**config.mk**
```make
export PLATFORM = ihp-sg13g2
export DESIGN_NAME = roll_capture
export DESIGN_NICKNAME = d
export VERILOG_FILES = /design/src/rtl/roll_capture.sv
export SDC_FILE = /design/constraint.sdc
export NUM_CORES = 1
export LEC_CHECK = 0
export BUFFER_PORTS_ARGS = -buffer_cell sg13g2_buf_4
export CAP_MARGIN = 20
export CORE_UTILIZATION = 55
export CTS_BUF_LIST = sg13g2_buf_4 sg13g2_buf_8
export DETAILED_ROUTE_END_ITERATION = 8
export PLACE_DENSITY = 0.85
export SYNTH_ARGS = -nofsm -noshare
export SYNTH_HDL_FRONTEND = slang
export SYNTH_SLANG_ARGS = --single-unit
```
**constraint.sdc**
```tcl
create_clock -name clk -period 1.57 [get_ports clk]
set_input_delay 0.314 -clock clk [delete_from_list [all_inputs] [get_ports clk]]
set_output_delay 0.314 -clock clk [all_outputs]
set_load 0.05 [all_outputs]
```
**src/rtl/roll_capture.sv**
```systemverilog
`timescale 1ns/1ps
// roll_capture: turns raw pinsetter sensor data into a per-ball pin count for
// the score board. It debounces pin settling after each ball, tracks the ball
// index within a frame (including the tenth-frame bonus balls), and asks the
// pinsetter for a full rack whenever the frame rules call for one.
//
// Handshake: the score board has no back-pressure. `update` is a one-cycle
// valid strobe and `N` is held from that cycle until the next update.
// `rerack` is a one-cycle request. `rack_ready` is a level that, together
// with all ten pins standing, completes that request.
//
// dbg_state_o exposes the FSM state. Encoding: 0 WAIT_RACK, 1 ARMED,
// 2 SETTLE, 3 SAMPLE, 4 EMIT, 5 RERACK, 6 HALT.
module roll_capture #(
  parameter int SETTLE_CYC  = 16,
  parameter int TIMEOUT_CYC = 1024,
  parameter int CNT_W       = 11
) (
  input  logic       clk,
  input  logic       reset,
  input  logic [9:0] pins,
  input  logic       ball_det,
  input  logic       rack_ready,
  input  logic [3:0] frame,
  input  logic       game_done,
  output logic       update,
  output logic [3:0] N,
  output logic       rerack,
  output logic [1:0] ball,
  output logic       err,
  output logic [2:0] dbg_state_o
);

  typedef enum logic [2:0] {
    S_WAIT_RACK = 3'd0,
    S_ARMED     = 3'd1,
    S_SETTLE    = 3'd2,
    S_SAMPLE    = 3'd3,
    S_EMIT      = 3'd4,
    S_RERACK    = 3'd5,
    S_HALT      = 3'd6
  } state_e;

  state_e           state_q, state_d;
  logic [9:0]       mask_q, mask_d;
  logic [9:0]       prev_q, prev_d;
  logic [CNT_W-1:0] stable_q, stable_d;
  logic [CNT_W-1:0] tmo_q, tmo_d;
  logic [3:0]       f_lat_q, f_lat_d;
  logic             fs_q, fs_d;
  logic             all_down_q, all_down_d;
  logic [1:0]       ball_q, ball_d;
  logic [3:0]       n_q, n_d;
  logic             err_q, err_d;

  logic [9:0]       knocked;
  logic [3:0]       pop_cnt;

  // Pins that were standing at the start of the ball and are down now;
  // ghost pins (standing now but not in the mask) are excluded.
  always_comb begin
    knocked = mask_q & ~pins;
    pop_cnt = '0;
    for (int i = 0; i < 10; i++) begin
      pop_cnt = pop_cnt + {3'b000, knocked[i]};
    end
  end

  // Next-state logic: settling, sampling and the frame/ball sequencing rules.
  always_comb begin
    state_d    = state_q;
    mask_d     = mask_q;
    prev_d     = prev_q;
    stable_d   = stable_q;
    tmo_d      = tmo_q;
    f_lat_d    = f_lat_q;
    fs_d       = fs_q;
    all_down_d = all_down_q;
    ball_d     = ball_q;
    n_d        = n_q;
    err_d      = err_q;
    case (state_q)
      S_WAIT_RACK: begin
        if (rack_ready && (pins == 10'h3FF)) begin
          mask_d  = 10'h3FF;
          state_d = S_ARMED;
        end
      end
      S_ARMED: begin
        // A finished game wins over a ball arriving in the same cycle.
        if (game_done) begin
          state_d = S_HALT;
        end else if (ball_det) begin
          state_d  = S_SETTLE;
          f_lat_d  = frame;
          stable_d = '0;
          tmo_d    = '0;
          prev_d   = pins;
        end
      end
      S_SETTLE: begin
        tmo_d    = tmo_q + 1'b1;
        stable_d = (pins == prev_q) ? stable_q + 1'b1 : '0;
        prev_d   = pins;
        if (stable_d == CNT_W'(SETTLE_CYC - 1)) begin
          state_d = S_SAMPLE;
        end else if (tmo_d == CNT_W'(TIMEOUT_CYC - 1)) begin
          // Pins never settled: take what is there and flag it.
          state_d = S_SAMPLE;
          err_d   = 1'b1;
        end
      end
      S_SAMPLE: begin
        n_d        = pop_cnt;
        if ((pins & ~mask_q) != 10'h000) err_d = 1'b1;
        mask_d     = mask_q & pins;
        all_down_d = ((mask_q & pins) == 10'h000);
        state_d    = S_EMIT;
      end
      S_EMIT: begin
        if (f_lat_q != 4'd10) begin
          if (ball_q == 2'd0 && !all_down_q) begin
            state_d = S_ARMED;
            ball_d  = 2'd1;
          end else begin
            state_d = S_RERACK;
            ball_d  = 2'd0;
          end
        end else begin
          case (ball_q)
            2'd0: begin
              fs_d    = all_down_q;
              state_d = all_down_q ? S_RERACK : S_ARMED;
              ball_d  = 2'd1;
            end
            2'd1: begin
              if (fs_q) begin
                state_d = all_down_q ? S_RERACK : S_ARMED;
                ball_d  = 2'd2;
              end else if (all_down_q) begin
                state_d = S_RERACK;
                ball_d  = 2'd2;
              end else begin
                state_d = S_HALT;
              end
            end
            default: state_d = S_HALT;
          endcase
        end
      end
      S_RERACK: state_d = S_WAIT_RACK;
      S_HALT:   state_d = S_HALT;
      default:  state_d = S_WAIT_RACK;
    endcase
  end

  // State and datapath registers with asynchronous active-low reset.
  always_ff @(posedge clk or negedge reset) begin
    if (!reset) begin
      state_q    <= S_WAIT_RACK;
      mask_q     <= 10'h3FF;
      prev_q     <= 10'h000;
      stable_q   <= '0;
      tmo_q      <= '0;
      f_lat_q    <= 4'd0;
      fs_q       <= 1'b0;
      all_down_q <= 1'b0;
      ball_q     <= 2'd0;
      n_q        <= 4'd0;
      err_q      <= 1'b0;
    end else begin
      state_q    <= state_d;
      mask_q     <= mask_d;
      prev_q     <= prev_d;
      stable_q   <= stable_d;
      tmo_q      <= tmo_d;
      f_lat_q    <= f_lat_d;
      fs_q       <= fs_d;
      all_down_q <= all_down_d;
      ball_q     <= ball_d;
      n_q        <= n_d;
      err_q      <= err_d;
    end
  end

  // Strobes decode directly from the registered state, so they can never overlap.
  assign update      = (state_q == S_EMIT);
  assign rerack      = (state_q == S_RERACK);
  assign N           = n_q;
  assign ball        = ball_q;
  assign err         = err_q;
  assign dbg_state_o = state_q;

endmodule
```
* Word level (Yosys, flattened, before mapping)
Cells that the tools add are included.
** Storage, ports and cells
- Bits in registers :: 58
- Input bits :: 19
- Output and inout port bits :: 12
- Word-level logic and storage cells :: 99
** Cells by class
- Add/subtract/negate cells :: 11
- Equality and inequality tests :: 21
- Muxes and demuxes :: 31
- Bitwise operators :: 7
- Reductions and logical operators :: 18
** Operators with widths (count)
- $pmux 11 s2 :: 2
- $pmux 10 s2 :: 2
- $mux 11 :: 3
- $and 10x10->10 :: 3
- $mux 10 :: 3
- $mux 3 :: 9
- $add 4x1->4 :: 6
- $add 11x1->11 const B :: 2
- $not 10->10 :: 2
- $pmux 3 s6 :: 1
- $reduce_and 3->1 :: 5
- $ne 2x2->1 const B :: 6
- $eq 11x10->1 const B :: 1
- $eq 11x4->1 const B :: 1
- $eq 10x10->1 :: 1
- $eq 10x10->1 const B :: 1
- $logic_not 10->1 :: 1
- $reduce_bool 10->1 :: 1
- $eq 3x3->1 const B :: 3
- $mux 2 :: 4
- $ne 4x4->1 const B :: 2
- $eq 3x2->1 const B :: 2
- $ne 3x3->1 const B :: 2
- $pmux 3 s2 :: 1
- 17 further kinds :: 24

* Longest topological paths before layout
Gate-level depths: netlist of the first run.
- Word-level depth :: 11
- Gate-level depth with buffers :: 9

* Worst setup path before layout of the first run
OpenSTA, ideal clock, no wires.
- Path type :: register to register
- Start :: register state_q[2] (netlist: dbg_state_o[2])
- End :: register fs_q
- Setup time :: 0.129 ns
- Arrival time :: 1.493 ns
- Data required time :: 1.441 ns
- Path slack :: -0.052 ns
- Stages on the path, launching flop included :: 8
- Path buffers :: 1
- Clock period less this slack :: 1.622 ns
- Cell sequence :: dfrbpq_1 > buf_1 > nor2b_1 > nor2b_1 > nand2b_1 > nor3_1 > nand2_1 > o21ai_1
** Between the ends
- Cells in the longest elaborated chain, start to end :: 2
** Ends and longest elaborated chain
- from (decl) :: line 44 : state_e state_q, state_d;
- from (signal assigned) :: line 172 : state_q <= state_d;
- $eq 3x3->1
- net update :: line 26 : output logic update,
- $reduce_and 3->1 (no line)
- to (signal assigned) :: line 178 : fs_q <= fs_d;
- to (decl) :: line 50 : logic fs_q, fs_d;
The timed path passes the listed nets, and every way through them passes these cells.
A chain may end at the register's enable or synchronous reset.

* Worst setup path after layout of the first run
- Start :: register stable_q[2]
- End :: register state_q[0] (netlist: dbg_state_o[0])
** Between the ends
- Cells in the longest elaborated chain, start to end :: 5
** Ends and longest elaborated chain
- from (decl) :: line 47 : logic [CNT_W-1:0] stable_q, stable_d;
- from (signal assigned) :: line 175 : stable_q <= stable_d;
- $add 11x1->11 * :: line 103 : stable_d = (pins == prev_q) ? stable_q + 1'b1 : '0;
- $mux 11 * :: line 103
- $eq 11x4->1 * :: line 105 : if (stable_d == CNT_W'(SETTLE_CYC - 1)) begin
- $mux 3 / $ne 3x3->1 (equally long branches)
- $pmux 3 s6 / $reduce_and 3->1 (equally long branches)
Every way passes the cells marked *; elsewhere a longest branch is shown, timed or not.

==> out/qor.yml, run 1 <==
timing:
  slew_violations: 0
  hold_ws_ns: 0.156
  final_hold_viol_count: 0
  slew_headroom_pct: 87.4
  achievable-frequency_ghz: 0.674
  finalSetupViolCount: 0
  grt_setup_unrepaired: "false"
  fanout_violations: 1
  transition_time_at_the_pin_with_the_least_slew_margin_ns: 0.316
  share_of_the_cycle_needed_by_the_critical_path_after_routing_pct: 94.5
  fin_skew_ns: 0.00553
  final_period_minus_worst_setup_slack_ns: 1.48
routing:
  number_of_drc_markers_after_the_initial_detailed_route_iteration: 288
  drt-pass1-iter-count: 4
  dr_wl_metal4_um: 688
  drt-total-wl_um: 11600
  viasPerCell: 6.44
  wl_metal2_um: 6110
  highest_layer: "Metal4"
  routed-wl-metal3_um: 4840
  post-route-drc-count: 0
  drt-wirelength-per-cell_um: 24.0
  drt.antenna.violating_nets: 0
  vias: 3130
cells_and_area:
  finalCoreUtilization_pct: 68.4
  highest_count_cells_in_the_layout_ignoring_fill_and_taps: "dfrbpq_1 (58), buf_1 (52), nor2_1 (49), o21ai_1 (46), buf_4 (32)"
  finish.net_count: 501
  areaGrowthSynthToFinish_pct: 20.6
  layout-drive-gt1-share_pct: 13.6
  final-instance-count-excl-fill: 486
  antenna_cells_inserted: 0
  final_common_cell: "dfrbpq_1"
yosys:
  synth_cell_type_count: 30
  synthesis.area_per_instance_sq_um: 15.7
  synthesis.nets: 404
  synthesis_stage_register_bit_count: 58
  netlist_instances: 385
  synth.cell_area_sq_mm: 0.00603
  seq_area_frac_synth_pct: 47.1
  yosysWarningCount: 1
clocking:
  htree_num_levels: 4
  clock_tree.buffer_depth: 2
  clock-root-buffer: "buf_4"
  cts.hold.buffers_added: 0
  cts_buffers: 17
  cts.sink_count: 58
  tritoncts: "done"
  cts.reportedPaths.clkPinSlew_ns: 0.03
  worstSkewPairLatency_ns: 0.33
pwr:
  switching_share_pct: 16.4
  power.ir.vdd_worst_mv: 4.23
  power.leakage_nw: 259
  clock_power_share_pct: 35.9
  share_seq_of_total_power_pct: 58.3
  cell_internal_pwr_w: 0.00282
  power-per-cell-area_mw_per_mm2: 464
  share_comb_of_total_power_pct: 5.7
  p_switching_w: 0.000553
worst_setup_path:
  cp_data_required_time_ns: 1.75
  worst_setup_path_end_kind: "register"
  path_max_fanout: 5
  timing.setup.critical_path_class: "reg -> reg"
  startpoint_type: "register"
  worstPathArrival_ns: 1.66
floorplanning:
  initial_core_util_pct: 56.7
  die_height_um: 140
  tap_cells: 0
  floorplan.rows: 27
  die_area_sq_mm: 0.0195
  boundaryPins: 31
  die-width_um: 140
  design.core.area_sq_mm: 0.0106
job:
  maximum_capacitance_violations: 0
grt:
  wire_length_of_the_first_global_routing_pass_um: 19300
  initial_antenna_violation_count: 0
  grt_overflow: 0
  grt_max_degree: 17
  vias_in_the_first_global_route: 3159
  globalRouteTotalUtil_pct: 8.73
placed_design:
  dp_cells: 460
  portBuffers: 30
  dpl.hpwl_um: 8920
  gp_routability_congestion: 0.496
status:
  status: "finished with violations"
  failed_checks: "fanout limit"
min_path:
  hold_path_class: "in -> reg"
critical path, cell delays in order (launching register included):
cell and delay (ns):
dfrbpq_1 0.24, and4_2 0.23, and3_1 0.14, and4_1 0.23, nand3_1 0.11, o21ai_1 0.07, nand2b_1 0.13, a21o_1 0.14
o21ai_1 0.06
power groups by stage:
stage / registers, W / logic (W) / clock network (W)
finish: 0.00197 / 0.000193 / 0.00121
global route: 0.00197 / 0.000212 / 0.00130
CTS: 0.00197 / 0.000194 / 0.00123
detailed placement: 0.00198 / 0.000192 / 0
global placement: 0.00198 / 0.000185 / 0
floorplan: 0.00200 / 0.0000717 / 0
repair_timing:
item | in CTS | in global routing
setup endpoints to repair | 0 | 5
gates resized for setup | 0 | 3
endpoints found under the hold margin | 0 | 0
setup buffers | 0 | 3
Yosys cell counts:
master / count / share of area [%]
nor2_1: 49 / 5.9
and3_1: 4 / 0.84
or2_1: 3 / 0.45
nand2_2: 1 / 0.18
nor2b_2: 1 / 0.21
o21ai_1: 46 / 6.9
buf_1: 9 / 1.1
nor4_2: 1 / 0.36
nand3_1: 18 / 2.7
a221oi_1: 1 / 0.24
xor2_1: 7 / 1.7
nor4_1: 6 / 1.1
mux2_2: 1 / 0.33
nand4_1: 12 / 2.2
a21oi_1: 21 / 3.2
nand2b_1: 7 / 1.1
mux2_1: 14 / 4.2
a22oi_1: 12 / 2.2
and4_1: 2 / 0.48
nor2_2: 5 / 0.90
buf_2: 2 / 0.30
nor3_1: 14 / 2.1
or2_2: 1 / 0.18
a21o_1: 6 / 1.3
inv_1: 15 / 1.4
nor2b_1: 14 / 2.1
dfrbpq_1: 58 / 47
xnor2_1: 22 / 5.3
nand2_1: 27 / 3.2
and2_1: 6 / 0.90
per-stage QoR:
step	total power, W	instance area [sq um]	setup TNS, ns	worst slack, ns
2_1_floorplan	0.00207	6030	0	0.0247
3_3_place_gp	0.00217	6820	0	0.000851
3_5_place_dp	0.00218	6820	-0.0767	-0.0347
4_1_cts	0.00339	7240	0	0.0177
5_1_grt	0.00348	7270	0	0.00183
6_report	0.00337	7270	0	0.0867
sequential cells by signal, indices dropped and copies added, names as in the netlist:
name,cells
f_lat_q,4
mask_q,10
err,1
dbg_state_o,3
tmo_q,11
prev_q,10
fs_q,1
N,4
all_down_q,1
ball,2
stable_q,11
layer usage:
layer   vias to the layer above  global-route usage (%)
Metal1                     1596                       -
Metal2                     1427                    23.3
Metal3                      107                    12.8
Metal4                        0                   0.192
Metal5                        -                       0
layout make-up:
class | count | area (sq um)
flip-flops and latches | 58 | 2840
fillers | 507 | 3360
clock buffers | 17 | 392
inverters | 15 | 81.6
clock inverters | 6 | 32.7
multi-input cells | 301 | 3030
repair buffers | 89 | 896
final timing paths:
path | endpoint | cells after the start | slack (ns) | from
worst max-delay path | dbg_state_o[0]$_DFFE_PN0P_ | 8 | 0.09 | stable_q[2]$_DFFE_PN0P_
worst min-delay path | f_lat_q[0]$_DFFE_PN0P_ | 3 | 0.16 | frame[0]
worst max register to register | dbg_state_o[0]$_DFFE_PN0P_ | 8 | 0.09 | stable_q[2]$_DFFE_PN0P_
worst min register to register | N[0]$_DFFE_PN0P_ | 2 | 0.29 | N[0]$_DFFE_PN0P_
max in group asynchronous | mask_q[1]$_DFFE_PN1P_ | 3 | 0.91 | reset
min in group asynchronous | f_lat_q[0]$_DFFE_PN0P_ | 1 | 0.20 | reset
cell families (layout without fill, tap and decap cells):
kind of cell,Yosys count,in the layout,synth area share (%)
xor+xnor,29,29,6.98
buf+inv,26,127,2.74
flops,58,58,47.1
compound gates,86,86,13.7
mux,15,15,4.54
simple gates,171,171,24.9
(Power assumes the default switching activity.)
==> inputs of run 2 (changes only) <==
==> constraint.sdc (replaced) <==
create_clock -name clk -period 1.57 [get_ports clk]
set_input_delay 0.314 -clock clk [delete_from_list [all_inputs] [get_ports clk]]
set_output_delay 0.314 -clock clk [all_outputs]
set_load 0.01 [all_outputs]
==> out/qor.yml, run 2 (same netlist as run 1, synthesis figures left out) <==
status:
  status: "finished with violations"
  failed_checks: "fanout limit"
worst_setup_path:
  startpoint_type: "register"
  worst_r2r_startpoint: "stable_q[2]$_DFFE_PN0P_"
  worstPathArrival_ns: 1.69
  path_max_fanout: 5
  timing.reg2reg.setup_slack_ns: 0.09
  timing.critical_path.from: "stable_q[2]$_DFFE_PN0P_"
  worst_setup_path_end_kind: "register"
  endpoint: "err$_DFFE_PN0P_"
  cp_data_required_time_ns: 1.78
  timing.setup.critical_path_class: "reg -> reg"
  rr_worst_depth: 8
  rr_endpoint: "err$_DFFE_PN0P_"
floorplanning:
  die_height_um: 140
  initial_core_util_pct: 56.7
  die-width_um: 140
  tap_cells: 0
  die_area_sq_mm: 0.0195
  boundaryPins: 31
  design.core.area_sq_mm: 0.0106
  floorplan.rows: 27
clocking:
  tritoncts: "done"
  htree_num_levels: 4
  clock-root-buffer: "buf_4"
  cts_buffers: 17
  cts.hold.buffers_added: 0
  cts.sink_count: 58
  clock_tree.buffer_depth: 2
  cts.reportedPaths.clkPinSlew_ns: 0.03
  worstSkewPairLatency_ns: 0.33
grt:
  vias_in_the_first_global_route: 3058
  grt_overflow: 0
  initial_antenna_violation_count: 0
  wire_length_of_the_first_global_routing_pass_um: 18200
  grt_max_degree: 17
  globalRouteTotalUtil_pct: 8.21
timing:
  achievable-frequency_ghz: 0.675
  hold_ws_ns: 0.156
  transition_time_at_the_pin_with_the_least_slew_margin_ns: 0.352
  finalSetupViolCount: 0
  final_hold_viol_count: 0
  fin_skew_ns: 0.00302
  finalWorstSetupSlack_ns: 0.0878
  slew_headroom_pct: 85.9
  grt_setup_unrepaired: "false"
  slew_violations: 0
  share_of_the_cycle_needed_by_the_critical_path_after_routing_pct: 94.4
  final_period_minus_worst_setup_slack_ns: 1.48
  fanout_violations: 1
pwr:
  p_switching_w: 0.000529
  switching_share_pct: 15.8
  cell_internal_pwr_w: 0.00282
  share_comb_of_total_power_pct: 5.3
  power.ir.vdd_worst_mv: 7.59
  power.leakage_nw: 260
  power-per-cell-area_mw_per_mm2: 462
  p_total_w: 0.00335
  clock_power_share_pct: 35.9
  share_seq_of_total_power_pct: 58.8
cells_and_area:
  final_common_cell: "dfrbpq_1"
  highest_count_cells_in_the_layout_ignoring_fill_and_taps: "dfrbpq_1 (58), nor2_1 (49), buf_1 (47), o21ai_1 (46), buf_4 (31)"
  fillers: 506
  antenna_cells_inserted: 0
  finalCoreUtilization_pct: 68.2
  multi_input_area_sq_mm: 0.00303
  postLayoutCellArea_sq_mm: 0.00725
  areaGrowthSynthToFinish_pct: 20.2
  finish.net_count: 498
  seq_area_sq_mm: 0.00284
  largestRegisters: "stable_q: 11 flops, tmo_q: 11 flops"
  layout-drive-gt1-share_pct: 14.3
placed_design:
  placement.setup.worst_slack_ns: -0.0451
  dpl.hpwl_um: 8470
  gp_routability_congestion: 0.495
  portBuffers: 30
  placed_cell_area_sq_mm: 0.00681
routing:
  drt-pass1-iter-count: 4
  viasPerCell: 6.34
  routed-wl-metal3_um: 4780
  dr_wl_metal4_um: 351
  vias: 3060
  drt-wirelength-per-cell_um: 23.0
  drt-total-wl_um: 11100
  number_of_drc_markers_after_the_initial_detailed_route_iteration: 213
  drt.antenna.violating_nets: 0
  wl_metal2_um: 5990
  post-route-drc-count: 0
job:
  maximum_capacitance_violations: 0
min_path:
  min_path_cells: 3
  hold_path_class: "in -> reg"
-- run 2: cell type report --
cell class	count	area share [%]
flip-flops and latches	58	39.2
repair buffers	86	12.0
multi-input cells	301	41.8
clock buffers	17	5.40
inverters	15	1.13
clock inverters	6	0.450
-- run 2: per-layer routing --
| layer | vias to the layer above | global-route usage, % | part of all wire, % |
|---|---|---|---|
| Metal1 | 1586 | - | - |
| Metal2 | 1395 | 21.3 | 54 |
| Metal3 | 79 | 12.6 | 43 |
| Metal4 | 0 | 0 | 3.2 |
| Metal5 | - | 0 | 0 |
-- run 2: worst max-delay path, stage by stage (launching register included) --
cell and delay, ns:
dfrbpq_1 0.24, and4_2 0.24, and3_1 0.15, and4_2 0.23
nand3_1 0.11, o21ai_1 0.08, nand2b_1 0.13, o21ai_1 0.12
nand2b_1 0.07
-- run 2: how the worst min path moves through the flow --
stage                     slack [ns]              startpoint                     end
after floorplan                 0.28  f_lat_q[0]$_DFFE_PN0P_  f_lat_q[0]$_DFFE_PN0P_
after global placement          0.28        N[1]$_DFFE_PN0P_        N[1]$_DFFE_PN0P_
after detailed placement        0.30        N[3]$_DFFE_PN0P_        N[3]$_DFFE_PN0P_
after CTS                       0.14                frame[0]  f_lat_q[0]$_DFFE_PN0P_
after global routing            0.13                frame[2]  f_lat_q[2]$_DFFE_PN0P_
final                           0.16                frame[0]  f_lat_q[0]$_DFFE_PN0P_
-- run 2: per-stage QoR --
| stage | instances | TNS, ns |
|---|---|---|
| CTS | 482 | 0 |
| finish | 483 | 0 |
| detailed placement | 459 | -0.158 |
| floorplan | 385 | 0 |
| global route | 483 | 0 |
| global placement | 459 | -0.0445 |
-- run 2: power by group through the flow --
stage                     registers [W]  clock network, W  logic [W]
after floorplan                 0.00198                 0  0.0000717
after global placement          0.00198                 0   0.000170
after detailed placement        0.00198                 0   0.000175
after CTS                       0.00197           0.00122   0.000176
after global routing            0.00197           0.00129   0.000194
final                           0.00197           0.00120   0.000177
-- run 2: timing repair --
action | in CTS | in global routing
endpoints found under the setup margin | 0 | 5
gates resized for setup | 0 | 4
setup buffers | 0 | 1
==> inputs of run 3 (changes only) <==
- ABC_AREA: default -> 1
==> out/qor.yml, run 3 <==
routing:
  drt-pass1-iter-count: 4
  drt-total-wl_um: 11900
  viasPerCell: 5.96
  vias: 3253
  drt.antenna.violating_nets: 0
  routed-wl-metal3_um: 4230
  wl_metal2_um: 6990
  post-route-drc-count: 0
  highest_layer: "Metal4"
  drt-wirelength-per-cell_um: 21.8
  number_of_drc_markers_after_the_initial_detailed_route_iteration: 346
  dr_wl_metal4_um: 678
timing:
  fanout_violations: 1
  grt_setup_unrepaired: "true"
  slew_headroom_pct: 87.6
  setup_total_negative_slack_ns: 0
  fin_skew_ns: 0.00655
  slew_violations: 0
  final_hold_viol_count: 0
  final_period_minus_worst_setup_slack_ns: 1.51
  transition_time_at_the_pin_with_the_least_slew_margin_ns: 0.311
  finalSetupViolCount: 0
  share_of_the_cycle_needed_by_the_critical_path_after_routing_pct: 96.2
  hold_ws_ns: 0.171
  achievable-frequency_ghz: 0.662
worst_setup_path:
  path_max_fanout: 4
  timing.critical_path.from: "mask_q[7]$_DFFE_PN1P_"
  cp_data_required_time_ns: 1.78
  worst_r2r_startpoint: "mask_q[7]$_DFFE_PN1P_"
  worstPathArrival_ns: 1.72
  worst_setup_path_end_kind: "register"
  rr_worst_depth: 14
  timing.setup.critical_path_class: "reg -> reg"
  startpoint_type: "register"
cells_and_area:
  final_common_cell: "inv_1"
  finish.net_count: 561
  largestRegisters: "stable_q: 11 flops, tmo_q: 11 flops"
  multi_input_area_sq_mm: 0.00281
  fillers: 499
  antenna_cells_inserted: 0
  highest_count_cells_in_the_layout_ignoring_fill_and_taps: "inv_1 (71), buf_1 (63), o21ai_1 (59), nand2_1 (54), dfrbpq_1 (52)"
  seq_area_sq_mm: 0.00285
  areaGrowthSynthToFinish_pct: 24.7
  postLayoutCellArea_sq_mm: 0.00747
  layout-drive-gt1-share_pct: 19.6
  final-instance-count-excl-fill: 546
status:
  status: "finished with violations"
  failed_checks: "fanout limit"
clocking:
  clock-root-buffer: "buf_4"
  cts.hold.buffers_added: 0
  clock_tree.buffer_depth: 2
  worstSkewPairLatency_ns: 0.33
  tritoncts: "done"
  cts_buffers: 17
  cts.reportedPaths.clkPinSlew_ns: 0.03
  cts.sink_count: 58
  htree_num_levels: 4
yosys:
  synthDominantCellAreaShare_pct: 47.4
  netlist_top_cells_count: "inv_1 (67), nand2_1 (64), o21ai_1 (59), dfrbpq_1 (58), nor2_1 (37)"
  synthesis_stage_register_bit_count: 58
  dominant_cell_by_count_in_the_synthesized_netlist: "inv_1"
  yosys-top-cells-area: "dfrbpq_1 (47%), o21ai_1 (8.9%), nand2_1 (7.8%), inv_1 (6.1%), nor2_1 (4.5%)"
  synth_top_cell_by_area: "dfrbpq_1"
  seq_area_frac_synth_pct: 47.4
  netlist_instances: 428
  synthesis.area_per_instance_sq_um: 14.0
  yosysWarningCount: 1
  synth_cell_type_count: 28
  dominantRegCellSynth: "dfrbpq_1"
  synth.cell_area_sq_mm: 0.00599
  synthesis.nets: 447
min_path:
  hold_path_class: "in -> reg"
  min_path_cells: 3
  hold_start: "frame[0]"
floorplanning:
  die_height_um: 139
  initial_core_util_pct: 56.6
  boundaryPins: 31
  die-width_um: 139
  design.core.area_sq_mm: 0.0106
  die_area_sq_mm: 0.0194
  floorplan.rows: 27
  tap_cells: 0
placed_design:
  dp_cells: 508
  dpl.hpwl_um: 8890
  portBuffers: 30
  gp_routability_congestion: 0.469
  placed_cell_area_sq_mm: 0.00681
pwr:
  power.leakage_nw: 242
  power.ir.vdd_worst_mv: 7.85
  power-per-cell-area_mw_per_mm2: 812
grt:
  globalRouteTotalUtil_pct: 8.66
  vias_in_the_first_global_route: 3117
  grt_max_degree: 17
  wire_length_of_the_first_global_routing_pass_um: 19100
  grt_overflow: 0
  initial_antenna_violation_count: 0
job:
  maximum_capacitance_violations: 0
run 3: cell count changes after synthesis, moves of 12 or more:
cell / change
nand2_1: +37
o21ai_1: +13
nor2b_1: -12
mux2_1: -12
nor2_1: -12
inv_1: +52
run 3: path summary, 6_finish.rpt:
path | end | slack (ns)
setup / recovery | N[1]$_DFFE_PN0P_ | 0.06
hold / removal | f_lat_q[0]$_DFFE_PN0P_ | 0.17
setup reg to reg | N[1]$_DFFE_PN0P_ | 0.06
hold reg to reg | tmo_q[10]$_DFFE_PN0P_ | 0.29
max in group asynchronous | mask_q[6]$_DFFE_PN1P_ | 0.91
min in group asynchronous | dbg_state_o[1]$_DFFE_PN0P_ | 0.18
run 3: timing repair:
| item | 4_1_cts | 5_1_grt |
|---|---|---|
| endpoints found under the setup margin | 2 | 7 |
| resized for setup | 0 | 30 |
| pin swaps | 1 | 20 |
| setup buffers | 1 | 14 |
run 3: through the flow:
step / setup slack, ns / power, W / utilization (%)
after global placement: -0.0664 / 0.00459 / 64.4
after CTS: 0.0300 / 0.00592 / 68.5
final: 0.0600 / 0.00607 / 70.6
after floorplan: 0.122 / 0.00404 / -
after global routing: -0.0566 / 0.00642 / 70.6
after detailed placement: -0.168 / 0.00468 / 64.4
run 3: worst max-delay path, stage by stage (launching register included):
cell      delay (ns)
dfrbpq_2        0.20
nor2_2          0.08
xnor2_1         0.13
xnor2_1         0.12
buf_2           0.12
inv_2           0.04
nand3_1         0.05
nand3_1         0.16
a21oi_2         0.13
inv_2           0.05
nand2_2         0.03
nand2_2         0.06
buf_2           0.08
xnor2_1         0.09
a21oi_1         0.06
run 3: logic make-up (layout without fill, tap and decap cells):
family                    count (synthesis)  after routing  share of synthesized area [%]
DFF                                      58             58                           47.4
AOI/OAI and AO/OA                        85             85                           13.4
muxes                                     2              2                          0.606
xor gates and xnor gates                 20             20                           4.84
buffers and inverters                    76            194                           7.27
and+or+nand+nor                         187            187                           26.5
run 3: area by class of cell:
class / count / share of cell area [%]
Multi-Input combinational cell: 294 / 37.7
Clock buffer: 17 / 5.25
Sequential cell: 58 / 38.2
Inverter: 69 / 5.17
Timing Repair Buffer: 102 / 13.3
Clock inverter: 6 / 0.437
run 3: metal layers:
layer	GRT usage, %	up-vias
Metal1	-	1684
Metal3	11.2	106
Metal4	0.264	0
Metal5	0	-
Metal2	25.1	1463
run 3: report_power, final:
part	switching (W)	internal, W	total [W]
registers	0.000239	0.00269	0.00293
logic	0.00113	0.000804	0.00193
clock network	0.000433	0.000777	0.00121
total	0.00180	0.00427	0.00607
